This design was run with a modified .lib file in place of the original IHP SG13G2 PDK's. Gate delays, capacitances and power were changed (see the excerpt below), so these are not the results of the original IHP SG13G2. The PDK's .lef, .gds and wire RC files are unchanged.

File: config.mk
export PLATFORM = ihp-sg13g2
export DESIGN_NAME = dpd_adapt_ctrl
export DESIGN_NICKNAME = d
export VERILOG_FILES = /design/src/rtl/dpd_adapt_ctrl_pkg.sv /design/src/rtl/dpd_adapt_ctrl.sv
export SDC_FILE = /design/constraint.sdc
export NUM_CORES = 1
export LEC_CHECK = 0
export ABC_AREA = 1
export BUFFER_PORTS_ARGS = -buffer_cell sg13g2_buf_2
export CAP_MARGIN = 0
export CORE_UTILIZATION = 30
export DETAILED_ROUTE_END_ITERATION = 8
export LIB_FILES = /design/modified/sg13g2_stdcell_typ_1p20V_25C.lib
export REMOVE_ABC_BUFFERS = 1
export SYNTH_ARGS = -nofsm -noshare
export SYNTH_HDL_FRONTEND = slang
export SYNTH_SLANG_ARGS = --single-unit
export TNS_END_PERCENT = 10
File: constraint.sdc
create_clock -name clk -period 2.7 [get_ports clk]
set_input_delay 0.405 -clock clk [delete_from_list [all_inputs] [get_ports clk]]
set_output_delay 0.405 -clock clk [all_outputs]
set_load 0.01 [all_outputs]
File: src/rtl/dpd_adapt_ctrl_pkg.sv
// Shared DPD package: adaptation FSM state encoding and common unsigned
// word types used by the DPD control blocks.
package dpd_adapt_ctrl_pkg;

  localparam int unsigned ADAPT_STATE_W = 2;

  typedef logic [19:0] u20;
  typedef logic [31:0] u32;

  typedef enum logic [ADAPT_STATE_W-1:0] {
    ST_IDLE   = 2'd0,
    ST_SETTLE = 2'd1,
    ST_ADAPT  = 2'd2,
    ST_EVAL   = 2'd3
  } adapt_state_t;

endpackage

File: src/rtl/dpd_adapt_ctrl.sv
// dpd_adapt_ctrl: sequences DPD adaptation runs as repeated
// SETTLE -> ADAPT -> EVAL iterations.
// Optional feature macro: DPD_ADAPT_CTRL_ERR_STOP_EN (early stop when the
// fit error drops to or below the snapshot threshold).
// Ports:
//   clk, reset_b      clock, async active-low reset
//   start, abort      run request (IDLE only) / immediate termination
//   settle_len        SETTLE cycles per iteration (0 treated as 1)
//   adapt_len         ADAPT cycles per iteration (0 treated as 1)
//   n_iter            iterations per run, 0 = run until abort
//   err_thr           convergence threshold (used only with the macro)
//   err_fit_mag       fit error from the DPD core, sampled in EVAL
//   dpd_adapt, busy   adaptation enable / run in progress
//   done, converged   completion pulse / sticky threshold-stop flag
//   iter_cnt, err_last completed iterations / last sampled error
module dpd_adapt_ctrl
  import dpd_adapt_ctrl_pkg::*;
#(
  parameter int unsigned CW = $bits(u32),
  parameter int unsigned IW = 8,
  parameter int unsigned EW = $bits(u20)
) (
  input  logic          clk,
  input  logic          reset_b,
  input  logic          start,
  input  logic          abort,
  input  logic [CW-1:0] settle_len,
  input  logic [CW-1:0] adapt_len,
  input  logic [IW-1:0] n_iter,
  input  logic [EW-1:0] err_thr,
  input  logic [EW-1:0] err_fit_mag,
  output logic          dpd_adapt,
  output logic          busy,
  output logic          done,
  output logic          converged,
  output logic [IW-1:0] iter_cnt,
  output logic [EW-1:0] err_last
);

  localparam int unsigned SW = ADAPT_STATE_W;
  localparam logic [SW-1:0] IDLE   = SW'(ST_IDLE);
  localparam logic [SW-1:0] SETTLE = SW'(ST_SETTLE);
  localparam logic [SW-1:0] ADAPT  = SW'(ST_ADAPT);
  localparam logic [SW-1:0] EVAL   = SW'(ST_EVAL);

  logic [SW-1:0] state_q, state_d;
  logic [CW-1:0] cnt_q, cnt_d;
  logic [CW-1:0] settle_q, settle_d;
  logic [CW-1:0] adapt_q, adapt_d;
  logic [IW-1:0] niter_q, niter_d;
  logic [IW-1:0] iter_q, iter_d;
  logic [IW-1:0] iter_inc;
  logic [EW-1:0] err_q, err_d;
  logic          dpd_q, dpd_d;
  logic          busy_q, busy_d;
  logic          done_q, done_d;
  logic          hit_c;

`ifdef DPD_ADAPT_CTRL_ERR_STOP_EN
  logic [EW-1:0] thr_q, thr_d;
  logic          conv_q, conv_d;
  assign hit_c     = (err_fit_mag <= thr_q);
  assign converged = conv_q;
`else
  logic unused_err_thr;
  assign unused_err_thr = ^err_thr;
  assign hit_c          = 1'b0;
  assign converged      = 1'b0;
`endif

  // Down-counter reload value: a phase lasts max(len,1) cycles.
  function automatic logic [CW-1:0] load_val(input logic [CW-1:0] len);
    return (len == '0) ? '0 : len - CW'(1);
  endfunction

  // Next-state and registered-output logic.
  always_comb begin
    state_d  = state_q;
    cnt_d    = cnt_q;
    settle_d = settle_q;
    adapt_d  = adapt_q;
    niter_d  = niter_q;
    iter_d   = iter_q;
    err_d    = err_q;
    done_d   = 1'b0;
`ifdef DPD_ADAPT_CTRL_ERR_STOP_EN
    thr_d    = thr_q;
    conv_d   = conv_q;
`endif
    iter_inc = (iter_q == {IW{1'b1}}) ? iter_q : iter_q + IW'(1);

    if (abort) begin
      state_d = IDLE;
    end else begin
      case (state_q)
        IDLE: begin
          if (start) begin
            settle_d = settle_len;
            adapt_d  = adapt_len;
            niter_d  = n_iter;
            iter_d   = '0;
            cnt_d    = load_val(settle_len);
            state_d  = SETTLE;
`ifdef DPD_ADAPT_CTRL_ERR_STOP_EN
            thr_d    = err_thr;
            conv_d   = 1'b0;
`endif
          end
        end
        SETTLE: begin
          if (cnt_q == '0) begin
            cnt_d   = load_val(adapt_q);
            state_d = ADAPT;
          end else begin
            cnt_d = cnt_q - CW'(1);
          end
        end
        ADAPT: begin
          if (cnt_q == '0) begin
            state_d = EVAL;
          end else begin
            cnt_d = cnt_q - CW'(1);
          end
        end
        EVAL: begin
          err_d  = err_fit_mag;
          iter_d = iter_inc;
          if (hit_c) begin
            state_d = IDLE;
            done_d  = 1'b1;
`ifdef DPD_ADAPT_CTRL_ERR_STOP_EN
            conv_d  = 1'b1;
`endif
          end else if ((niter_q != '0) && (iter_inc == niter_q)) begin
            state_d = IDLE;
            done_d  = 1'b1;
          end else begin
            cnt_d   = load_val(settle_q);
            state_d = SETTLE;
          end
        end
        default: state_d = IDLE;
      endcase
    end

    dpd_d  = (state_d == ADAPT);
    busy_d = (state_d != IDLE);
  end

  // State and output registers.
  always_ff @(posedge clk or negedge reset_b) begin
    if (!reset_b) begin
      state_q  <= IDLE;
      cnt_q    <= '0;
      settle_q <= '0;
      adapt_q  <= '0;
      niter_q  <= '0;
      iter_q   <= '0;
      err_q    <= '0;
      dpd_q    <= 1'b0;
      busy_q   <= 1'b0;
      done_q   <= 1'b0;
`ifdef DPD_ADAPT_CTRL_ERR_STOP_EN
      thr_q    <= '0;
      conv_q   <= 1'b0;
`endif
    end else begin
      state_q  <= state_d;
      cnt_q    <= cnt_d;
      settle_q <= settle_d;
      adapt_q  <= adapt_d;
      niter_q  <= niter_d;
      iter_q   <= iter_d;
      err_q    <= err_d;
      dpd_q    <= dpd_d;
      busy_q   <= busy_d;
      done_q   <= done_d;
`ifdef DPD_ADAPT_CTRL_ERR_STOP_EN
      thr_q    <= thr_d;
      conv_q   <= conv_d;
`endif
    end
  end

  assign dpd_adapt = dpd_q;
  assign busy      = busy_q;
  assign done      = done_q;
  assign iter_cnt  = iter_q;
  assign err_last  = err_q;

endmodule

File: ihp-sg13g2_excerpts/config.mk
# Excerpt of ihp-sg13g2/config.mk
# A value set with ?= is a default, which the design's own settings replace.
export DONT_USE_CELLS += \
sg13g2_lgcp_1 \
sg13g2_sighold \
sg13g2_slgcp_1 \
sg13g2_dfrbp_2
export CORE_MARGIN ?= 17.5
export PLACE_DENSITY ?= 0.65
export MIN_ROUTING_LAYER    ?= Metal2
export MAX_ROUTING_LAYER    ?= Metal5
File: ihp-sg13g2_excerpts/tech.lef
# Excerpt of ihp-sg13g2/lef/sg13g2_tech.lef
LAYER Metal2
  TYPE ROUTING ;
  DIRECTION VERTICAL ;
  PITCH 0.48 ;
  WIDTH 0.20 ;
END Metal2
LAYER Metal3
  TYPE ROUTING ;
  DIRECTION HORIZONTAL ;
  PITCH 0.42 ;
  WIDTH 0.20 ;
END Metal3
LAYER Metal4
  TYPE ROUTING ;
  DIRECTION VERTICAL ;
  PITCH 0.48 ;
  WIDTH 0.20 ;
END Metal4
LAYER Metal5
  TYPE ROUTING ;
  DIRECTION HORIZONTAL ;
  PITCH 0.42 ;
  WIDTH 0.20 ;
END Metal5
# Excerpt of ihp-sg13g2/lef/sg13g2_stdcell.lef
SITE CoreSite
  CLASS CORE ;
  SIZE 0.48 BY 3.78 ;
END CoreSite
File: ihp-sg13g2_excerpts/setRC.tcl
# Excerpt of ihp-sg13g2/setRC.tcl
# kohm/um and pF/um, for estimates until the routed wires are extracted.
set_layer_rc -layer Metal2 -resistance 2.53519E-03 -capacitance 1.69121E-04
set_layer_rc -layer Metal3 -resistance 1.54329E-03 -capacitance 1.82832E-04
set_layer_rc -layer Metal4 -resistance 6.31424E-04 -capacitance 1.66454E-04
set_layer_rc -layer Metal5 -resistance 6.84051E-04 -capacitance 8.57431E-05
set_wire_rc -signal -resistance 2.07259E-03 -capacitance 1.73072E-04
set_wire_rc -clock -resistance 2.48603E-03 -capacitance 1.44812E-04
File: ihp-sg13g2_excerpts/modified/cells.lib
/* modified .lib (not the original values) */
/* Excerpt of the modified library that the flow read. Cells: for some kinds of gate, the type with
   the most total area after synthesis of run 1. Some cells of the worst setup path after layout of
   run 1 are included. Some of that path's arcs have their delay table, with only the index points
   near the path's slews and loads. Further tables are examples, with their first few index points
   only. Everything else is left out. */
/* /design/modified/sg13g2_stdcell_typ_1p20V_25C.lib (modified) */
library (sg13g2_stdcell_typ_1p20V_25C) {
  delay_model : table_lookup;
  capacitive_load_unit (1,pf);
  leakage_power_unit : "1pW";
  time_unit : "1ns";
  voltage_unit : "1V";
  nom_voltage : 1.2;
  power_lut_template (POWER_7x7ds1) {
    variable_1 : input_transition_time;
    variable_2 : total_output_net_capacitance;
  }
  lu_table_template (TIMING_DELAY_7x7ds1) {
    variable_1 : input_net_transition;
    variable_2 : total_output_net_capacitance;
  }
  power_lut_template (passive_POWER_7x1ds1) {
    variable_1 : input_transition_time;
  }
  cell (sg13g2_a21oi_1) {
    area : 9.072;
    cell_leakage_power : 190.032;
    pin (Y) {
      direction : "output";
      function : "!((A1*A2)+B1)";
      max_capacitance : 0.3;
      timing () {
        related_pin : "A1";
        timing_sense : negative_unate;
        timing_type : combinational;
        cell_rise (TIMING_DELAY_7x7ds1) {
          index_1 ("0.0186, 0.0966");
          index_2 ("0.001, 0.0234, 0.039");
          values ( \
            "0.0426883, 0.16262, 0.24455", \
            "0.0661095, 0.192157, 0.274473" \
          );
        }
      }
    }
    pin (A1) {
      direction : "input";
      capacitance : 0.00289336;
      rise_capacitance : 0.00286648;
      fall_capacitance : 0.00292024;
    }
    pin (A2) {
      direction : "input";
      capacitance : 0.00292751;
      rise_capacitance : 0.00297199;
      fall_capacitance : 0.00288303;
    }
    pin (B1) {
      direction : "input";
      capacitance : 0.00276316;
      rise_capacitance : 0.00283085;
      fall_capacitance : 0.00269548;
    }
  }
  cell (sg13g2_and2_1) {
    area : 9.072;
    cell_leakage_power : 141.738;
    pin (X) {
      direction : "output";
      function : "(A*B)";
      max_capacitance : 0.3;
      timing () {
        related_pin : "A";
        timing_sense : positive_unate;
        timing_type : combinational;
        cell_rise (TIMING_DELAY_7x7ds1) {
          index_1 ("0.0186, 0.0966, 0.174");
          index_2 ("0.001, 0.0234, 0.039");
          values ( \
            "0.0477342, 0.097259, 0.128725", \
            "0.0709108, 0.121136, 0.152548", \
            "0.0861199, 0.13694, 0.168515" \
          );
        }
      }
    }
    pin (A) {
      direction : "input";
      capacitance : 0.00284767;
      rise_capacitance : 0.00284969;
      fall_capacitance : 0.00284563;
    }
    pin (B) {
      direction : "input";
      capacitance : 0.00284045;
      rise_capacitance : 0.00290024;
      fall_capacitance : 0.00278067;
    }
  }
  cell (sg13g2_buf_1) {
    area : 7.2576;
    cell_leakage_power : 159.96;
    pin (X) {
      direction : "output";
      function : "A";
      max_capacitance : 0.3;
      timing () {
        related_pin : "A";
        timing_sense : positive_unate;
        timing_type : combinational;
        cell_rise (TIMING_DELAY_7x7ds1) {
          index_1 ("0.0186, 0.0966");
          index_2 ("0.0234, 0.039");
          values ( \
            "0.101477, 0.139824", \
            "0.131321, 0.16973" \
          );
        }
      }
    }
    pin (A) {
      direction : "input";
      capacitance : 0.00276134;
      rise_capacitance : 0.00279713;
      fall_capacitance : 0.00272554;
    }
  }
  cell (sg13g2_dfrbpq_1) {
    area : 48.9888;
    cell_leakage_power : 816.826;
    pin (Q) {
      direction : "output";
      function : "IQ";
      max_capacitance : 0.3;
      timing () {
        related_pin : "CLK";
        timing_sense : non_unate;
        timing_type : rising_edge;
        cell_fall (TIMING_DELAY_7x7ds1) {
          index_1 ("0.0186, 0.0966, 0.174");
          index_2 ("0.001, 0.0234, 0.039");
          values ( \
            "0.112628, 0.152656, 0.177924", \
            "0.140083, 0.180203, 0.20557", \
            "0.158539, 0.198638, 0.223978" \
          );
        }
      }
    }
    pin (CLK) {
      direction : "input";
      capacitance : 0.00362828;
      rise_capacitance : 0.00388985;
      fall_capacitance : 0.00332312;
      internal_power () {
        rise_power (passive_POWER_7x1ds1) {
          index_1 ("0.0186, 0.0966, 0.174");
          values ( \
            "0.0111573, 0.0107671, 0.0107938" \
          );
        }
      }
    }
    pin (D) {
      direction : "input";
      capacitance : 0.0018597;
      rise_capacitance : 0.00184648;
      fall_capacitance : 0.00187293;
    }
    pin (RESET_B) {
      direction : "input";
      capacitance : 0.00666352;
      rise_capacitance : 0.00667653;
      fall_capacitance : 0.00665268;
    }
    ff (IQ,IQN) {
      clear : "RESET_B'";
      clocked_on : "CLK";
      next_state : "D";
    }
  }
  cell (sg13g2_inv_1) {
    area : 5.4432;
    cell_leakage_power : 69.3035;
    pin (Y) {
      direction : "output";
      function : "!(A)";
      max_capacitance : 0.3;
    }
    pin (A) {
      direction : "input";
      capacitance : 0.00395708;
      rise_capacitance : 0.0040285;
      fall_capacitance : 0.00388568;
    }
  }
  cell (sg13g2_inv_8) {
    area : 18.144;
    pin (Y) {
      direction : "output";
      function : "!(A)";
      max_capacitance : 2.4;
      timing () {
        related_pin : "A";
        timing_sense : negative_unate;
        timing_type : combinational;
        cell_rise (TIMING_DELAY_7x7ds1) {
          index_1 ("0.0966, 0.174");
          index_2 ("0.001, 0.1872");
          values ( \
            "0.0327541, 0.138446", \
            "0.0398976, 0.175123" \
          );
        }
      }
    }
    pin (A) {
      direction : "input";
      capacitance : 0.030982;
      rise_capacitance : 0.0315359;
      fall_capacitance : 0.030428;
    }
  }
  cell (sg13g2_mux2_1) {
    area : 18.144;
    cell_leakage_power : 357.192;
    pin (X) {
      direction : "output";
      function : "(!S*A0)+(S*A1)";
      max_capacitance : 0.3;
      timing () {
        related_pin : "A0";
        timing_sense : positive_unate;
        timing_type : combinational;
        cell_rise (TIMING_DELAY_7x7ds1) {
          index_1 ("0.0186, 0.0966, 0.174");
          index_2 ("0.001, 0.0234");
          values ( \
            "0.0707639, 0.134018", \
            "0.102573, 0.166126", \
            "0.12422, 0.188572" \
          );
        }
      }
    }
    pin (A0) {
      direction : "input";
      capacitance : 0.00264152;
      rise_capacitance : 0.00268186;
      fall_capacitance : 0.00260118;
    }
    pin (A1) {
      direction : "input";
      capacitance : 0.00274038;
      rise_capacitance : 0.00278056;
      fall_capacitance : 0.0027002;
    }
    pin (S) {
      direction : "input";
      capacitance : 0.00479779;
      rise_capacitance : 0.00484176;
      fall_capacitance : 0.00475383;
    }
  }
  cell (sg13g2_nand2_1) {
    area : 7.2576;
    cell_leakage_power : 69.0588;
    pin (Y) {
      direction : "output";
      function : "!(A*B)";
      max_capacitance : 0.3;
      timing () {
        related_pin : "B";
        timing_sense : negative_unate;
        timing_type : combinational;
        cell_fall (TIMING_DELAY_7x7ds1) {
          index_1 ("0.0186, 0.0966, 0.174");
          index_2 ("0.001, 0.0234, 0.039");
          values ( \
            "0.0301524, 0.110231, 0.164999", \
            "0.0513372, 0.141952, 0.197394", \
            "0.0636152, 0.168869, 0.227042" \
          );
        }
      }
      internal_power () {
        related_pin : "B";
        rise_power (POWER_7x7ds1) {
          index_1 ("0.0186, 0.0966");
          index_2 ("0.001, 0.0234, 0.039");
          values ( \
            "0.0017647, 0.00189817, 0.00187584", \
            "0.00162669, 0.00177502, 0.00177972" \
          );
        }
      }
    }
    pin (A) {
      direction : "input";
      capacitance : 0.00317452;
      rise_capacitance : 0.0032204;
      fall_capacitance : 0.00312864;
    }
    pin (B) {
      direction : "input";
      capacitance : 0.00327593;
      rise_capacitance : 0.00340563;
      fall_capacitance : 0.00314622;
    }
  }
  cell (sg13g2_nand3_1) {
    area : 9.072;
    pin (Y) {
      direction : "output";
      function : "!(A*B*C)";
      max_capacitance : 0.3;
      timing () {
        related_pin : "A";
        timing_sense : negative_unate;
        timing_type : combinational;
        cell_fall (TIMING_DELAY_7x7ds1) {
          index_1 ("0.0186, 0.0966, 0.174");
          index_2 ("0.001, 0.0234");
          values ( \
            "0.0377795, 0.155009", \
            "0.0597017, 0.18669", \
            "0.0736446, 0.217003" \
          );
        }
      }
    }
    pin (A) {
      direction : "input";
      capacitance : 0.00316775;
      rise_capacitance : 0.00320731;
      fall_capacitance : 0.00312818;
    }
    pin (B) {
      direction : "input";
      capacitance : 0.00331044;
      rise_capacitance : 0.0034264;
      fall_capacitance : 0.00319448;
    }
    pin (C) {
      direction : "input";
      capacitance : 0.00327709;
      rise_capacitance : 0.00341028;
      fall_capacitance : 0.0031439;
    }
  }
  cell (sg13g2_nor2_1) {
    area : 7.2576;
    cell_leakage_power : 85.4112;
    pin (Y) {
      direction : "output";
      function : "!(A+B)";
      max_capacitance : 0.3;
    }
    pin (A) {
      direction : "input";
      capacitance : 0.00340556;
      rise_capacitance : 0.00337364;
      fall_capacitance : 0.00343748;
    }
    pin (B) {
      direction : "input";
      capacitance : 0.00326935;
      rise_capacitance : 0.0033519;
      fall_capacitance : 0.00318678;
    }
  }
  cell (sg13g2_nor2b_2) {
    area : 12.7008;
    pin (Y) {
      direction : "output";
      function : "!(A+!B_N)";
      max_capacitance : 0.6;
      timing () {
        related_pin : "A";
        timing_sense : negative_unate;
        timing_type : combinational;
        cell_rise (TIMING_DELAY_7x7ds1) {
          index_1 ("0.0966, 0.174");
          index_2 ("0.001, 0.0468");
          values ( \
            "0.0492531, 0.194153", \
            "0.0592351, 0.226389" \
          );
        }
      }
    }
    pin (A) {
      direction : "input";
      capacitance : 0.00635225;
      rise_capacitance : 0.00652734;
      fall_capacitance : 0.00617717;
    }
    pin (B_N) {
      direction : "input";
      capacitance : 0.00300213;
      rise_capacitance : 0.00305202;
      fall_capacitance : 0.00295223;
    }
  }
  cell (sg13g2_o21ai_1) {
    area : 9.072;
    cell_leakage_power : 153.234;
    pin (Y) {
      direction : "output";
      function : "!((A1+A2)*B1)";
      max_capacitance : 0.3;
      timing () {
        related_pin : "A2";
        timing_sense : negative_unate;
        timing_type : combinational;
        cell_fall (TIMING_DELAY_7x7ds1) {
          index_1 ("0.0186, 0.0966");
          index_2 ("0.001, 0.0234");
          values ( \
            "0.0357834, 0.121642", \
            "0.0569347, 0.153554" \
          );
        }
      }
    }
    pin (A1) {
      direction : "input";
      capacitance : 0.00387728;
      rise_capacitance : 0.00398381;
      fall_capacitance : 0.00377076;
    }
    pin (A2) {
      direction : "input";
      capacitance : 0.00384169;
      rise_capacitance : 0.00405667;
      fall_capacitance : 0.00362671;
    }
    pin (B1) {
      direction : "input";
      capacitance : 0.00369107;
      rise_capacitance : 0.00379456;
      fall_capacitance : 0.00358759;
    }
  }
  cell (sg13g2_or2_1) {
    area : 9.072;
    cell_leakage_power : 157.406;
    pin (X) {
      direction : "output";
      function : "(A+B)";
      max_capacitance : 0.3;
      timing () {
        related_pin : "A";
        timing_sense : positive_unate;
        timing_type : combinational;
        cell_rise (TIMING_DELAY_7x7ds1) {
          index_1 ("0.0186, 0.0966");
          index_2 ("0.001, 0.0234");
          values ( \
            "0.0552394, 0.119894", \
            "0.0916598, 0.156827" \
          );
        }
      }
    }
    pin (A) {
      direction : "input";
      capacitance : 0.00320937;
      rise_capacitance : 0.00319709;
      fall_capacitance : 0.00322165;
    }
    pin (B) {
      direction : "input";
      capacitance : 0.00298626;
      rise_capacitance : 0.00305365;
      fall_capacitance : 0.00291885;
    }
  }
  cell (sg13g2_tielo) {
    area : 7.2576;
    cell_leakage_power : 87.929;
    pin (L_LO) {
      direction : "output";
      function : "0";
    }
  }
  cell (sg13g2_xnor2_1) {
    area : 14.5152;
    cell_leakage_power : 237.616;
    pin (Y) {
      direction : "output";
      function : "!(A^B)";
      max_capacitance : 0.3;
      timing () {
        related_pin : "A";
        timing_sense : non_unate;
        timing_type : combinational;
        cell_rise (TIMING_DELAY_7x7ds1) {
          index_1 ("0.0186, 0.0966");
          index_2 ("0.001, 0.0234");
          values ( \
            "0.0685391, 0.234883", \
            "0.103242, 0.275415" \
          );
        }
      }
      internal_power () {
        related_pin : "B";
        rise_power (POWER_7x7ds1) {
          index_1 ("0.0186, 0.0966");
          index_2 ("0.001, 0.0234");
          values ( \
            "0.00875013, 0.00871376", \
            "0.00837922, 0.00855263" \
          );
        }
      }
    }
    pin (A) {
      direction : "input";
      capacitance : 0.00562179;
      rise_capacitance : 0.00565498;
      fall_capacitance : 0.0055886;
    }
    pin (B) {
      direction : "input";
      capacitance : 0.00508831;
      rise_capacitance : 0.00510961;
      fall_capacitance : 0.00506701;
    }
  }
}
The following results are with the modified .lib, not the original.
After elaboration in Yosys (flattened, before gate mapping) --
Index checks and enable logic that the tools add are counted.
Storage, ports and cells: output and inout bits 32, bits in writable memories 0, ROM bits 0, memories 0, input bits 116, bits in latches 0, bits in registers 137, word-level logic and storage cells 58
Cells by class: multiply operators 0, shift operators 0, reduce and logical (&&, ||, !) cells 13, $add $sub $neg 5, bitwise logic cells 1, $lt $le $gt $ge 0, div/mod/pow operators 0, equality and inequality tests 9, mux-type cells 20
Operators with widths (count):
- 2-to-1 mux 32 bit | 7
- zero test 32 bit | 4
- one-hot mux 32 bit (4 select lines) | 1
- subtractor 32 x 1 -> 32 bit (second input constant) | 4
- 2-to-1 mux 8 bit | 2
- one-hot mux 8 bit (2 select lines) | 1
- adder 8 x 1 -> 8 bit (second input constant) | 1
- == test 8 bit | 1
- == test 8 bit (second input constant) | 1
- 2-to-1 mux 2 bit | 4
- one-hot mux 2 bit (4 select lines) | 1
- nonzero test 8 bit | 1
- == test 2 bit (second input constant) | 3
- inequality test 2 bit (second input constant) | 3
- AND reduction 3 bit | 2
- 2-to-1 mux 1 bit | 4
- AND reduction 4 bit | 1
- nonzero test 2 bit | 2
- == test 2 x 1 -> 1 bit (second input constant) | 1
- zero test 2 bit | 1
- AND reduction 2 bit | 1
- logical AND 1 bit | 1
- NOT 1 bit | 1

Logic depth before layout (Yosys ltp) --
Gate-level depths: netlist of run 1.
depth in word-level cells 8, depth in mapped cells 22, depth with buffers taken out 20

Worst setup path before layout of run 1 --
Ideal clock, no wire load.
kind in2reg, start input port settle_len[1], end register cnt_q[10], cell stages on the path 17, required time 2.614 ns, arrival time 2.143 ns, library setup time 0.086 ns, buffers on the path 1, slack 0.471 ns, cell sequence nor2_2 nand4_1 nor3_2 nand3_1 nor2_1 nand4_1 nor2b_2 nand4_1 nor2_2 nand4_1 nand2_1 buf_2 nor2_1 nor2_1 nand2_1 nand2_1 nand2_1
On the way: word-level cells in the longest chain between the ends 4, elaborated cells between the ends (all ways) 5, classes of those cells add/sub: 1; mux: 3; reduce/logical: 1
Ends and longest elaborated chain:
- start, declared | line dpd_adapt_ctrl.sv:27 | input logic [CW-1:0] settle_len,
- subtractor 32 x 1 -> 32 bit / zero test 32 bit (equally long branches) | line dpd_adapt_ctrl.sv:73 | return (len == '0) ? '0 : len - CW'(1);
- 2-to-1 mux 32 bit (*) | line dpd_adapt_ctrl.sv:73
- 2-to-1 mux 32 bit (*) | line dpd_adapt_ctrl.sv:97 | if (start) begin
- one-hot mux 32 bit (4 select lines) (*) | line dpd_adapt_ctrl.sv:95 | case (state_q)
- end signal, assigned | line dpd_adapt_ctrl.sv:169 | cnt_q <= cnt_d;
- end, declared | line dpd_adapt_ctrl.sv:47 | logic [CW-1:0] cnt_q, cnt_d;
Every way passes the cells marked *; elsewhere a longest branch is shown, timed or not. The select of a mux whose other input is x is not followed. A chain may end at the register's enable or synchronous reset.

Final worst setup path of run 1 --
start register cnt_q[1], end register cnt_q[21]
On the way: word-level cells in the longest chain between the ends 3, elaborated cells between the ends (all ways) 7, classes of those cells add/sub: 1; eq/ne: 1; mux: 3; reduce/logical: 2
Ends and longest elaborated chain:
- subtractor 32 x 1 -> 32 bit / zero test 32 bit (equally long branches)
- 2-to-1 mux 32 bit, or another cell as far along | line dpd_adapt_ctrl.sv:119 | if (cnt_q == '0) begin
- one-hot mux 32 bit (4 select lines) / AND reduction 4 bit (equally long branches)
Several ways; a longest one is shown, not always the timed one. The select of a mux whose other input is x is not followed.

The excerpt's cells in the synthesized netlist of run 1 --
Cells by type:
- dfrbpq_1 | count 137, area 6711.5 µm²
- nand2_1 | count 353, area 2561.9 µm²
- xnor2_1 | count 57, area 827.4 µm²
- mux2_1 | count 45, area 816.5 µm²
- nand3_1 | count 75, area 680.4 µm²
- o21ai_1 | count 74, area 671.3 µm²
- nor2_1 | count 84, area 609.6 µm²
- inv_1 | count 101, area 549.8 µm²
- a21oi_1 | count 25, area 226.8 µm²
- and2_1 | count 23, area 208.7 µm²
- buf_1 | count 23, area 166.9 µm²
- nor2b_2 | count 5, area 63.5 µm²
- inv_8 | count 1, area 18.1 µm²
- or2_1 | count 2, area 18.1 µm²
- tielo | count 1, area 7.3 µm²
- types not in the excerpt (16) | count 117, area 1271.9 µm²
- all cells | count 1123, area 15409.7 µm²

Worst setup path after layout of run 1, arc by arc --
Loads are pin plus wire capacitance. Wire resistance can move a delay away from a plain table lookup.
Start of the path: kind reg2reg, launch clock arrival 0.3387 ns
Arc by arc:
- dfrbpq_1 | arc CLK -> Q, edge in and out rise -> fall, wire delay to the input 0.0000 ns, slew at the input 0.0208 ns, fanout 3, load capacitance 0.0217 pF, cell delay 0.1503 ns, output arrival 0.4890 ns
- nor2_2 | arc A -> Y, edge in and out fall -> rise, wire delay to the input 0.0003 ns, slew at the input 0.0543 ns, fanout 3, load capacitance 0.0138 pF, cell delay 0.0863 ns, output arrival 0.5756 ns
- nand3_1 | arc A -> Y, edge in and out rise -> fall, wire delay to the input 0.0001 ns, slew at the input 0.0737 ns, fanout 2, load capacitance 0.0113 pF, cell delay 0.1104 ns, output arrival 0.6861 ns
- nor2b_2 | arc A -> Y, edge in and out fall -> rise, wire delay to the input 0.0001 ns, slew at the input 0.1019 ns, fanout 3, load capacitance 0.0153 pF, cell delay 0.0957 ns, output arrival 0.7819 ns
- nand4_1 | arc A -> Y, edge in and out rise -> fall, wire delay to the input 0.0001 ns, slew at the input 0.0859 ns, fanout 3, load capacitance 0.0230 pF, cell delay 0.2250 ns, output arrival 1.0070 ns
- nor2_2 | arc B -> Y, edge in and out fall -> rise, wire delay to the input 0.0005 ns, slew at the input 0.2394 ns, fanout 4, load capacitance 0.0188 pF, cell delay 0.1506 ns, output arrival 1.1581 ns
- nand4_1 | arc A -> Y, edge in and out rise -> fall, wire delay to the input 0.0002 ns, slew at the input 0.1270 ns, fanout 3, load capacitance 0.0168 pF, cell delay 0.1941 ns, output arrival 1.3524 ns
- nor2_2 | arc B -> Y, edge in and out fall -> rise, wire delay to the input 0.0003 ns, slew at the input 0.1884 ns, fanout 3, load capacitance 0.0162 pF, cell delay 0.1274 ns, output arrival 1.4801 ns
- nand4_1 | arc A -> Y, edge in and out rise -> fall, wire delay to the input 0.0001 ns, slew at the input 0.1056 ns, fanout 2, load capacitance 0.0101 pF, cell delay 0.1390 ns, output arrival 1.6193 ns
- nor2b_2 | arc A -> Y, edge in and out fall -> rise, wire delay to the input 0.0001 ns, slew at the input 0.1280 ns, fanout 3, load capacitance 0.0179 pF, cell delay 0.1101 ns, output arrival 1.7294 ns
- nand3_1 | arc A -> Y, edge in and out rise -> fall, wire delay to the input 0.0003 ns, slew at the input 0.0990 ns, fanout 3, load capacitance 0.0206 pF, cell delay 0.1716 ns, output arrival 1.9013 ns
- nor2_2 | arc B -> Y, edge in and out fall -> rise, wire delay to the input 0.0003 ns, slew at the input 0.1813 ns, fanout 3, load capacitance 0.0139 pF, cell delay 0.1158 ns, output arrival 2.0174 ns
- o21ai_1 | arc A2 -> Y, edge in and out rise -> fall, wire delay to the input 0.0002 ns, slew at the input 0.0947 ns, fanout 3, load capacitance 0.0160 pF, cell delay 0.1207 ns, output arrival 2.1382 ns
- nand2_2 | arc B -> Y, edge in and out fall -> rise, wire delay to the input 0.0002 ns, slew at the input 0.1138 ns, fanout 2, load capacitance 0.0147 pF, cell delay 0.0673 ns, output arrival 2.2057 ns
- nand2_2 | arc A -> Y, edge in and out rise -> fall, wire delay to the input 0.0002 ns, slew at the input 0.0495 ns, fanout 7, load capacitance 0.0617 pF, cell delay 0.1516 ns, output arrival 2.3575 ns
- inv_8 | arc A -> Y, edge in and out fall -> rise, wire delay to the input 0.0007 ns, slew at the input 0.1627 ns, fanout 8, load capacitance 0.0415 pF, cell delay 0.0670 ns, output arrival 2.4252 ns
- buf_1 | arc A -> X, edge in and out rise -> rise, wire delay to the input 0.0005 ns, slew at the input 0.0543 ns, fanout 7, load capacitance 0.0387 pF, cell delay 0.1522 ns, output arrival 2.5779 ns
- nand2_1 | arc B -> Y, edge in and out rise -> fall, wire delay to the input 0.0009 ns, slew at the input 0.1433 ns, fanout 1, load capacitance 0.0048 pF, cell delay 0.0758 ns, output arrival 2.6545 ns
- nand2_1 | arc A -> Y, edge in and out fall -> rise, wire delay to the input 0.0000 ns, slew at the input 0.0449 ns, fanout 1, load capacitance 0.0028 pF, cell delay 0.0305 ns, output arrival 2.6851 ns
At the end point: arrival time 2.6851 ns, required time 2.9604 ns, slack 0.2753 ns

The following results are with the modified .lib, not the original.
==> out/qor.tcl, run 1 <==
set qor(run_status) {complete, but fails checks}
set qor(violations) {max-fanout violations}
set qor(fp.dieArea_um2) 68500
set qor(die_width_um) 262
set qor(drv_fanout) 1
set qor(routed_via_density) 5.60
set qor(grt_max_degree) 17
set qor(yosysUniqueCellTypes) 31
set qor(tightestPinTransition_ns) 0.333
set qor(worst-path-buf-inv) 2
set qor(cts_inserted_buffers) 49
set qor(cts_buffer_depth) 3
set qor(design.core.area_um2) 50400
set qor(antenna_found_initial) 0
set qor(maximum_capacitance_violations) 0
set qor(timing.critical_path.slowest_stage_cell) {sg13g2_nand4_1}
set qor(critical-path-top-delay-family) {simple AND/OR/NAND/NOR gates}
set qor(crit_path_max_fanout) 8
set qor(vdd.ir_drop.worst_uv) 13800
set qor(cts-root-buf) {sg13g2_buf_8}
set qor(synth.most_common_cell) {sg13g2_nand2_1}
set qor(area.growth.synth_to_final_pct) 20.2
set qor(syn_area_per_cell_um2) 13.7
set qor(cpMostUsedCell) {sg13g2_nor2_2}
set qor(fin_crit_sh) 0.898
set qor(synthFlopType) {sg13g2_dfrbpq_1}
set qor(comb_power_share) 0.125
set qor(globalRouteOverflowTotal) 0
set qor(cts.htree.levels) 5
set qor(fin_tns_setup_ns) 0
set qor(switching_share) 0.222
set qor(crit_required_ns) 2.96
set qor(internal_power_uw) 5360
set qor(rows) 59
set qor(cp_cell_sequence) {nor2_2, nand3_1, nor2b_2, nand4_1, nor2_2, nand4_1, nor2_2, nand4_1, nor2b_2, nand3_1, nor2_2, o21ai_1, nand2_2, nand2_2, inv_8, buf_1, nand2_1, nand2_1}
set qor(chipHeight_um) 262
set qor(drive_gt1_frac) 0.152
set qor(cts-hold-fix-buffers) 0
set qor(power_density_nw_per_um2) 372
set qor(synthTopCellsByArea) {sg13g2_dfrbpq_1, sg13g2_nand2_1, sg13g2_xnor2_1}
set qor(clock.fmax_ghz) 0.412
set qor(clock_insertion_delay_at_the_later_pin_of_the_skew_report_ns) 0.35
set qor(grt_pass1_wl_mm) 52.3
set qor(drc) 0
set qor(first_pass_iters) 4
set qor(cp_data_arrival_time_ns) 2.69
set qor(clock_power_share) 0.391
set qor(relative_slew_slack) 0.867
set qor(num_vias) 7679
set qor(netlist_area_um2) 15400
set qor(place.port_buffers) 126
set qor(yosys.area.top_type) {sg13g2_dfrbpq_1}
set qor(rsz_0062_raised_after_global_routing) {false}
set qor(global_routing_usage_summed_across_all_routing_layers) 0.0648
set qor(ios) 148
set qor(whs_ns) 0.200
set qor(fin_worst_skew_ns) 0.00986
set qor(clock_pin_slew_reported_for_the_worst_setup_and_hold_paths_after_clock_tree_synthesis_ns) 0.02
set qor(timing_hold_violations_final) 0
set qor(power_frac_seq) 0.483
set qor(drc_marker_count_from_the_first_detailed_route_iteration) 264
set qor(drv_slew) 0
set qor(post_drt_wl_per_cell_um) 24.4
set qor(netSwitchingPower_uw) 1530
set qor(yosys_warnings) 1
set qor(postLayoutSetupSlackWorst_ns) 0.275
set qor(slowest_delay_ns) 0.23
set qor(worst_path_class_setup) {register to register}
set qor(power_leakage_uw) 3.13
set qor(postRouteAntennaNets) 0
set qor(final_setup_viols) 0
set qor(tap_cells) 0
set qor(worstHoldPathType) {input pin to register}
set qor(synthTopCellsByCount) {sg13g2_nand2_1, sg13g2_dfrbpq_1, sg13g2_inv_1}
set qor(yosysSeqAreaShare) 0.436
set qor(hpwlAfterDp_mm) 26.8
set qor(syn_inst) 1123
set qor(num_antenna_cells) 0
set qor(gp_routability_congestion) 0.503
set qor(numClockSinks) 137
set qor(tritoncts) {built}
set qor(start_util) 0.306
set qor(area_fraction_of_the_dominant_cell_type_after_synthesis) 0.436
set qor(placement.setup.worst_slack_ns) 0.195
set qor(synth-seq-cells) 137
set qor(first_global_vias) 8144
set qor(final_core_utilization) 0.367
set qor(endpoint_kind) {register}
set qor(routed_wire_length_mm) 33.4
set qor(final_nets) 1480
set qor(critical_path.startpoint_type) {register}
set qor(final.min_clock_period_ns) 2.42
## per-stage QoR
stage / std cells / power, uW / cell area [um^2]
detailed placement: 1311 / 4210 / 16900
floorplan: 1080 / 3950 / 15000
CTS: 1369 / 6930 / 18500
global placement: 1311 / 4190 / 16900
global route: 1371 / 7160 / 18500
finish: 1371 / 6890 / 18500
## repair_timing
action / CTS / global route
setup buffers: 0 / 2
resized for setup: 0 / 1
setup endpoints to repair: 0 / 19
## state kept, by name (all words and copies together) (netlist names)
register   cells
settle_q      32
iter_cnt       8
niter_q        8
adapt_q       32
err_last      20
busy           1
dpd_adapt      1
done           1
cnt_q         32
state_q        2
## layout by cell type, fill, tap and decap left out, types with 25 or more instances in the layout
master | netlist | layout
sg13g2_nand2_1 | 353 | 353
sg13g2_dfrbpq_1 | 137 | 137
sg13g2_buf_2 | 10 | 134
sg13g2_inv_1 | 101 | 110
sg13g2_buf_1 | 23 | 92
sg13g2_nor2_1 | 84 | 84
sg13g2_nand3_1 | 75 | 75
sg13g2_o21ai_1 | 74 | 74
sg13g2_xnor2_1 | 57 | 57
sg13g2_mux2_1 | 45 | 45
sg13g2_buf_8 | 3 | 33
sg13g2_a21oi_1 | 25 | 25
## power groups by stage
stage | Sequential (uW) | Clock, uW | Combinational (uW)
floorplan | 3310 | 0 | 641
global placement | 3340 | 0 | 847
detailed placement | 3350 | 0 | 860
CTS | 3330 | 2730 | 867
global route | 3360 | 2830 | 967
finish | 3330 | 2700 | 863
## worst min-delay path: stages
cell            delay (ns)
sg13g2_buf_2          0.05
sg13g2_nand2_1        0.03
sg13g2_o21ai_1        0.03
## area by class of cell
cell class              instances  area [um^2]
fillers                      3292        31900
tie cells                       1         7.26
multi-input cells             840         7700
clock buffers                  49         1500
clock inverters                 9         49.0
inverters                     102          568
flip-flops and latches        137         6710
repair buffers                233         1980
## metal layers
layer   global-route usage  wire length [um]  vias up
Metal5                   0                 0        -
Metal1                   -                 -     4183
Metal4             0.00227               785        0
Metal3               0.111             15600      116
Metal2               0.150             17000     3380
## cell families (layout without fill, tap and decap cells)
kind of cell           Yosys count  count (layout)  synth area share
multiplexers                    45              45            0.0530
AO/OA/AOI/OAI                  102             102            0.0606
other                            1               1          0.000471
AND/OR/NAND/NOR                629             629             0.325
flip-flops                     137             137             0.436
XOR/XNOR                        64              64            0.0603
buffers and inverters          145             393            0.0648
## worst paths after layout
path / from / slack, ns / cells after the start / to
max: cnt_q[1]$_DFFE_PN0P_ / 0.28 / 18 / cnt_q[21]$_DFFE_PN0P_
min: adapt_len[8] / 0.20 / 3 / adapt_q[8]$_DFFE_PN0P_
max reg2reg: cnt_q[1]$_DFFE_PN0P_ / 0.28 / 18 / cnt_q[21]$_DFFE_PN0P_
min reg2reg: cnt_q[16]$_DFFE_PN0P_ / 0.23 / 2 / cnt_q[16]$_DFFE_PN0P_
max in group asynchronous: reset_b / 1.66 / 4 / settle_q[25]$_DFFE_PN0P_
min in group asynchronous: reset_b / 0.30 / 1 / niter_q[3]$_DFFE_PN0P_
Power figures use the tool's default switching activity.
==> run 2, diff against run 1 <==
--- a/config.mk
+++ b/config.mk
@@ -8,9 +8,10 @@
 export ABC_AREA = 1
 export BUFFER_PORTS_ARGS = -buffer_cell sg13g2_buf_2
 export CAP_MARGIN = 0
-export CORE_UTILIZATION = 30
+export CORE_UTILIZATION = 55
 export DETAILED_ROUTE_END_ITERATION = 8
 export LIB_FILES = /design/modified/sg13g2_stdcell_typ_1p20V_25C.lib
+export PLACE_DENSITY = 0.79
 export REMOVE_ABC_BUFFERS = 1
 export SYNTH_ARGS = -nofsm -noshare
 export SYNTH_HDL_FRONTEND = slang
The following results are with the modified .lib, not the original.
==> out/qor.tcl, run 2 (synthesis results as in run 1) <==
set qor(run_status) {complete, but fails checks}
set qor(violations) {max-fanout violations}
set qor(fp.dieArea_um2) 41000 ;# -40%
set qor(num_vias) 7751 ;# +0.94%
set qor(worst_path_class_setup) {register to register}
set qor(fin_worst_skew_ns) 0.0152 ;# +0.00538 ns
set qor(final_setup_viols) 0 ;# unchanged
set qor(fin_crit_sh) 0.891 ;# -0.00723
set qor(clock_insertion_delay_at_the_later_pin_of_the_skew_report_ns) 0.35 ;# about the same
set qor(num_antenna_cells) 0 ;# unchanged
set qor(cp_cell_sequence) {nor2_2, nand3_1, nor2b_2, nand4_1, nor2_2, nand4_1, nor2_2, nand4_1, nor2b_2, nand3_1, buf_4, nand2_2, nand3_1, nand2_1, nand2_2, nand2_2, buf_2, buf_1, nand2_1, nand2_1}
set qor(grt_use_metal2) 0.250 ;# +0.100
set qor(tritoncts) {built}
set qor(regToRegSetupSlack_ns) 0.29 ;# +0.02 ns
set qor(worstRegToRegCells) 20 ;# +2
set qor(die_width_um) 202 ;# -23%
set qor(cp_data_arrival_time_ns) 2.66 ;# -0.03 ns
set qor(routed_via_density) 5.70 ;# +1.7%
set qor(place.port_buffers) 126 ;# unchanged
set qor(biggestRegsByFlops) {adapt_q (32), cnt_q (32), settle_q (32)}
set qor(first_pass_iters) 4 ;# unchanged
set qor(drive_gt1_frac) 0.151 ;# -0.00109
set qor(area.growth.synth_to_final_pct) 19.5
set qor(grt_max_degree) 17 ;# unchanged
set qor(gr-usage-metal3) 0.159 ;# +0.0483
set qor(busiest_layer_in_global_routing) {Metal2}
set qor(ff_to_ff_end) {cnt_q[18]$_DFFE_PN0P_}
set qor(drv_slew) 0 ;# unchanged
set qor(placement.setup.worst_slack_ns) 0.146 ;# -0.0491 ns
set qor(rsz_0062_raised_after_global_routing) {false}
set qor(worstSetupEndpoint) {cnt_q[18]$_DFFE_PN0P_}
set qor(most_common_cell_after_layout_fill_and_taps_aside) {sg13g2_nand2_1}
set qor(fin_tns_setup_ns) 0 ;# unchanged
set qor(chipHeight_um) 202 ;# -23%
set qor(globalRouteOverflowTotal) 0 ;# unchanged
set qor(most_used_cells_in_the_layout_excluding_fill_and_tap_cells) {sg13g2_nand2_1, sg13g2_dfrbpq_1, sg13g2_buf_2}
set qor(first_global_vias) 7961 ;# -2.2%
set qor(timing_hold_violations_final) 0 ;# unchanged
set qor(clock_pin_slew_reported_for_the_worst_setup_and_hold_paths_after_clock_tree_synthesis_ns) 0.02 ;# about the same
set qor(global_route.usage.metal4) 0.00129 ;# -0.000975
set qor(worstHoldPathType) {input pin to register}
set qor(slowest_delay_ns) 0.19 ;# -0.04 ns
set qor(timing.critical_path.slowest_stage_cell) {sg13g2_nand4_1}
set qor(clock.fmax_ghz) 0.416 ;# +0.81%
set qor(final_nets) 1470 ;# -0.68%
set qor(vdd.ir_drop.worst_uv) 5170 ;# -62%
set qor(antenna_found_initial) 0 ;# unchanged
set qor(final.min_clock_period_ns) 2.41 ;# -0.0195 ns
set qor(dpl-instance-area_um2) 16800 ;# -0.69%
set qor(routed_wire_length_mm) 30.6 ;# -8.3%
set qor(cts-root-buf) {sg13g2_buf_8}
set qor(cts_buffer_depth) 3 ;# unchanged
set qor(worst-path-buf-inv) 3 ;# +1
set qor(hpwlAfterDp_mm) 24.1 ;# -9.9%
set qor(path_depth) 20 ;# +2
set qor(endpoint_kind) {register}
set qor(post_drt_wl_per_cell_um) 22.5 ;# -7.6%
set qor(rows) 43 ;# -27%
set qor(grt_pass1_wl_mm) 48.9 ;# -6.6%
set qor(cts_inserted_buffers) 49 ;# unchanged
set qor(critPathLaunch) {cnt_q[0]$_DFFE_PN0P_}
set qor(ios) 148 ;# unchanged
set qor(cts.htree.levels) 5 ;# unchanged
set qor(power_density_nw_per_um2) 373 ;# +0.19%
set qor(critical-path-top-delay-family) {simple AND/OR/NAND/NOR gates}
set qor(postLayoutSetupSlackWorst_ns) 0.295 ;# +0.0195 ns
set qor(gp_routability_congestion) 0.544 ;# +8.3%
set qor(crit_path_max_fanout) 8 ;# unchanged
set qor(global_routing_usage_summed_across_all_routing_layers) 0.100 ;# +0.0353
set qor(worst_r2r_startpoint) {cnt_q[0]$_DFFE_PN0P_}
set qor(drc) 0 ;# unchanged
set qor(drc_marker_count_from_the_first_detailed_route_iteration) 359 ;# +36%
set qor(maximum_capacitance_violations) 0 ;# unchanged
set qor(postRouteAntennaNets) 0 ;# unchanged
set qor(total_power_uw) 6870 ;# -0.38%
set qor(crit_required_ns) 2.96 ;# about the same
set qor(whs_ns) 0.197 ;# -0.00273 ns
set qor(critical_path.startpoint_type) {register}
set qor(power_leakage_uw) 0.964 ;# -69%
set qor(layout.cell_area.non_filler_um2) 18400 ;# -0.57%
set qor(drv_fanout) 1 ;# unchanged
set qor(numClockSinks) 137 ;# unchanged
set qor(relative_slew_slack) 0.850 ;# -0.0168
set qor(design.core.area_um2) 27200 ;# -46%
set qor(tightestPinTransition_ns) 0.375 ;# +0.0422 ns
set qor(start_util) 0.568 ;# +0.262
set qor(whs_path_depth) 3 ;# unchanged
set qor(tap_cells) 0 ;# unchanged
==> run 2: cell count changes in the layout (fill, tap and decap cells not counted), sizes merged <==
cell,delta
buf,-10
==> run 2: stage by stage <==
step,util,std cells
global route,0.678,1361
finish,0.678,1361
CTS,0.677,1358
floorplan,-,1080
detailed placement,0.620,1300
global placement,0.620,1300
==> run 2: routing by layer <==
metal	routed length [um]	vias up
Metal1	-	4162
Metal2	16200	3407
Metal3	13500	182
Metal4	985	0
Metal5	0	-
==> run 2: area by class of cell <==
type,instances,area [um^2]
timing repair buffer,223,1880
tie,1,7.26
inverter,102,568
sequential,137,6710
clock buffer,49,1500
multi-input combinational,840,7700
clock inverter,9,49.0
fill,1345,8730
==> run 2: report_power, final <==
| group | switching (uW) | internal [uW] | total [uW] |
|---|---|---|---|
| sequential | 166 | 3170 | 3330 |
| combinational | 464 | 400 | 864 |
| clock | 878 | 1790 | 2670 |
==> run 2: worst min path at each step <==
| stage | from | to | slack (ns) |
|---|---|---|---|
| 2_1_floorplan | cnt_q[16]$_DFFE_PN0P_ | cnt_q[16]$_DFFE_PN0P_ | 0.21 |
| 3_5_place_dp | cnt_q[3]$_DFFE_PN0P_ | cnt_q[3]$_DFFE_PN0P_ | 0.22 |
| 3_3_place_gp | cnt_q[3]$_DFFE_PN0P_ | cnt_q[3]$_DFFE_PN0P_ | 0.22 |
| 6_report | n_iter[2] | niter_q[2]$_DFFE_PN0P_ | 0.20 |
| 4_1_cts | n_iter[2] | niter_q[2]$_DFFE_PN0P_ | 0.18 |
| 5_1_grt | adapt_len[2] | adapt_q[2]$_DFFE_PN0P_ | 0.16 |
==> run 2: tightest hold or removal path, stage by stage <==
cell            delay, ns
sg13g2_buf_2         0.05
sg13g2_nand2_1       0.03
sg13g2_o21ai_1       0.04
==> run 2: repair_timing <==
action	4_1_cts	5_1_grt
hold buffers	0	0
setup buffers	0	3
resized for setup	0	2
endpoints found under the setup margin	0	22
==> run 3, diff against run 2 <==
--- a/config.mk
+++ b/config.mk
@@ -12,6 +12,7 @@
 export DETAILED_ROUTE_END_ITERATION = 8
 export LIB_FILES = /design/modified/sg13g2_stdcell_typ_1p20V_25C.lib
 export PLACE_DENSITY = 0.79
+export RECOVER_POWER = 50
 export REMOVE_ABC_BUFFERS = 1
 export SYNTH_ARGS = -nofsm -noshare
 export SYNTH_HDL_FRONTEND = slang
The following results are with the modified .lib, not the original.
==> out/qor.tcl, run 3 (synthesis results as in run 1) <==
set qor(gr-usage-metal3) 0.159 ;# unchanged
set qor(maximum_capacitance_violations) 0 ;# unchanged
set qor(fin_crit_sh) 0.889 ;# -0.00165
set qor(cts_buffer_depth) 3 ;# unchanged
set qor(globalRouteOverflowTotal) 0 ;# unchanged
set qor(final.min_clock_period_ns) 2.40 ;# -0.00446 ns
set qor(global_routing_usage_summed_across_all_routing_layers) 0.100 ;# unchanged
set qor(post_layout_nonfiller_instances) 1361 ;# unchanged
set qor(first_pass_iters) 5 ;# +1
set qor(grt_use_metal2) 0.250 ;# unchanged
set qor(place.port_buffers) 126 ;# unchanged
set qor(relative_slew_slack) 0.849 ;# -0.00161
set qor(placed_cells) 1300 ;# unchanged
set qor(cts-root-buf) {sg13g2_buf_8}
set qor(final_setup_viols) 0 ;# unchanged
set qor(violations) {max-fanout violations}
set qor(cts.htree.levels) 5 ;# unchanged
set qor(hpwlAfterDp_mm) 24.1 ;# unchanged
set qor(crit_path_max_fanout) 8 ;# unchanged
set qor(n_fill_cell) 1352 ;# +0.52%
set qor(cp_cell_sequence) {nor2_2, nand3_1, nor2b_2, nand4_1, nor2_2, nand4_1, nor2_2, nand4_1, nor2b_2, nand3_1, buf_4, nand2_2, nand3_1, nand2_1, nand2_2, nand2_2, buf_2, buf_1, nand2_1, nand2_1}
set qor(cts_inserted_buffers) 49 ;# unchanged
set qor(worst_r2r_startpoint) {cnt_q[0]$_DFFE_PN0P_}
set qor(clock_insertion_delay_at_the_later_pin_of_the_skew_report_ns) 0.35 ;# about the same
set qor(routed_wire_length_mm) 30.6 ;# about the same
set qor(fin_worst_skew_ns) 0.0155 ;# +0.000280 ns
set qor(num_antenna_cells) 0 ;# unchanged
set qor(most_common_cell_after_layout_fill_and_taps_aside) {sg13g2_nand2_1}
set qor(run_status) {complete, but fails checks}
set qor(die_width_um) 202 ;# unchanged
set qor(worst_path_class_setup) {register to register}
set qor(clock_pin_slew_reported_for_the_worst_setup_and_hold_paths_after_clock_tree_synthesis_ns) 0.02 ;# about the same
set qor(global_route.usage.metal4) 0.00129 ;# unchanged
set qor(first_global_vias) 7961 ;# unchanged
set qor(slowest_delay_ns) 0.19 ;# about the same
set qor(switching_share) 0.219 ;# about the same
set qor(routed_via_density) 5.68 ;# -0.30%
set qor(fin_tns_setup_ns) 0 ;# unchanged
set qor(worstHoldStart) {n_iter[2]}
set qor(comb_power_share) 0.126 ;# about the same
set qor(design.core.area_um2) 27200 ;# unchanged
set qor(rsz_0062_raised_after_global_routing) {false}
set qor(biggestRegsByFlops) {adapt_q (32), cnt_q (32), settle_q (32)}
set qor(drive_gt1_frac) 0.138 ;# -0.0125
set qor(postRouteAntennaNets) 0 ;# unchanged
set qor(tightestPinTransition_ns) 0.379 ;# +0.00403 ns
set qor(tritoncts) {built}
set qor(most_used_cells_in_the_layout_excluding_fill_and_tap_cells) {sg13g2_nand2_1, sg13g2_dfrbpq_1, sg13g2_buf_2}
set qor(grt_max_degree) 17 ;# unchanged
set qor(drv_slew) 0 ;# unchanged
set qor(area.growth.synth_to_final_pct) 19.3
set qor(crit_required_ns) 2.96 ;# about the same
set qor(timing.critical_path.slowest_stage_cell) {sg13g2_nand4_1}
set qor(rows) 43 ;# unchanged
set qor(worstHoldPathType) {input pin to register}
set qor(final_nets) 1470 ;# unchanged
set qor(critPathLaunch) {cnt_q[0]$_DFFE_PN0P_}
set qor(post_drt_wl_per_cell_um) 22.5 ;# about the same
set qor(num_vias) 7728 ;# -0.30%
set qor(vdd.ir_drop.worst_uv) 5170 ;# about the same
set qor(internal_power_uw) 5360 ;# about the same
set qor(numClockSinks) 137 ;# unchanged
set qor(power_leakage_uw) 0.963 ;# about the same
set qor(netSwitchingPower_uw) 1510 ;# -0.12%
set qor(gp_routability_congestion) 0.544 ;# unchanged
set qor(ios) 148 ;# unchanged
set qor(chipHeight_um) 202 ;# unchanged
set qor(start_util) 0.568 ;# unchanged
set qor(endpoint_kind) {register}
set qor(tap_cells) 0 ;# unchanged
set qor(critical-path-top-delay-family) {simple AND/OR/NAND/NOR gates}
set qor(power_frac_seq) 0.486 ;# about the same
set qor(busiest_layer_in_global_routing) {Metal2}
set qor(timing_hold_violations_final) 0 ;# unchanged
set qor(drv_fanout) 1 ;# unchanged
set qor(worst-path-buf-inv) 3 ;# unchanged
set qor(fp.dieArea_um2) 41000 ;# unchanged
set qor(critical_path.startpoint_type) {register}
set qor(power_density_nw_per_um2) 373 ;# +0.12%
set qor(clock_power_share) 0.389 ;# about the same
set qor(drc_marker_count_from_the_first_detailed_route_iteration) 343 ;# -4.5%
set qor(cp_data_arrival_time_ns) 2.66 ;# about the same
set qor(antenna_found_initial) 0 ;# unchanged
set qor(grt_pass1_wl_mm) 48.9 ;# unchanged
set qor(clock.fmax_ghz) 0.417 ;# +0.19%
set qor(drc) 0 ;# unchanged
==> run 3: changes by cell type in the layout (fill, tap and decap cells not counted) <==
cell,change
sg13g2_buf_2,-17
sg13g2_buf_1,+17
==> run 3: layout make-up <==
| cell class | count | area, um^2 | share of cell area |
|---|---|---|---|
| timing repair buffer | 223 | 1850 | 0.101 |
| clock buffer | 49 | 1500 | 0.0818 |
| tie | 1 | 7.26 | 0.000395 |
| multi-input combinational | 840 | 7700 | 0.419 |
| inverter | 102 | 568 | 0.0309 |
| sequential | 137 | 6710 | 0.365 |
| clock inverter | 9 | 49.0 | 0.00266 |
==> run 3: routing by layer <==
metal   up-vias  routed length, um
Metal1     4160                  -
Metal5        -                 38
Metal3      193              13400
Metal2     3368              16100
Metal4        7               1060
==> run 3: worst paths after layout <==
path	to	slack (ns)	cells past startpoint
max	cnt_q[18]$_DFFE_PN0P_	0.30	20
min	niter_q[2]$_DFFE_PN0P_	0.20	3
max reg2reg	cnt_q[18]$_DFFE_PN0P_	0.30	20
min reg2reg	cnt_q[3]$_DFFE_PN0P_	0.23	2
max in group asynchronous	err_last[10]$_DFFE_PN0P_	1.53	4
min in group asynchronous	settle_q[11]$_DFFE_PN0P_	0.35	1
==> run 3: power groups by stage <==
| stage | logic [uW] | clock network (uW) | registers (uW) |
|---|---|---|---|
| after global placement | 832 | 0 | 3340 |
| after floorplan | 641 | 0 | 3310 |
| after detailed placement | 853 | 0 | 3350 |
| after global routing | 965 | 2790 | 3360 |
| final | 863 | 2670 | 3330 |
| after CTS | 864 | 2680 | 3330 |
==> run 3: tightest hold or removal path, delay by kind of cell <==
kind	cells	cell delay [ns]
compound gates	1	0.04
buf+inv	1	0.05
simple gates	1	0.03
==> run 3: timing repair <==
action	4_1_cts	5_1_grt
setup endpoints to repair	0	22
hold buffers	0	0
gates resized for setup	0	2
setup buffers	0	3
==> run 3: metrics by stage <==
| step | worst slack, ns | hold slack, ns | power (uW) | cell area (um^2) | util |
|---|---|---|---|---|---|
| floorplan | -1.13 | 0.210 | 3950 | 15000 | - |
| global placement | 0.208 | 0.219 | 4170 | 16800 | 0.620 |
| detailed placement | 0.146 | 0.220 | 4200 | 16800 | 0.620 |
| CTS | 0.260 | 0.175 | 6880 | 18400 | 0.677 |
| global route | 0.0289 | 0.156 | 7110 | 18400 | 0.677 |
| finish | 0.299 | 0.197 | 6860 | 18400 | 0.677 |
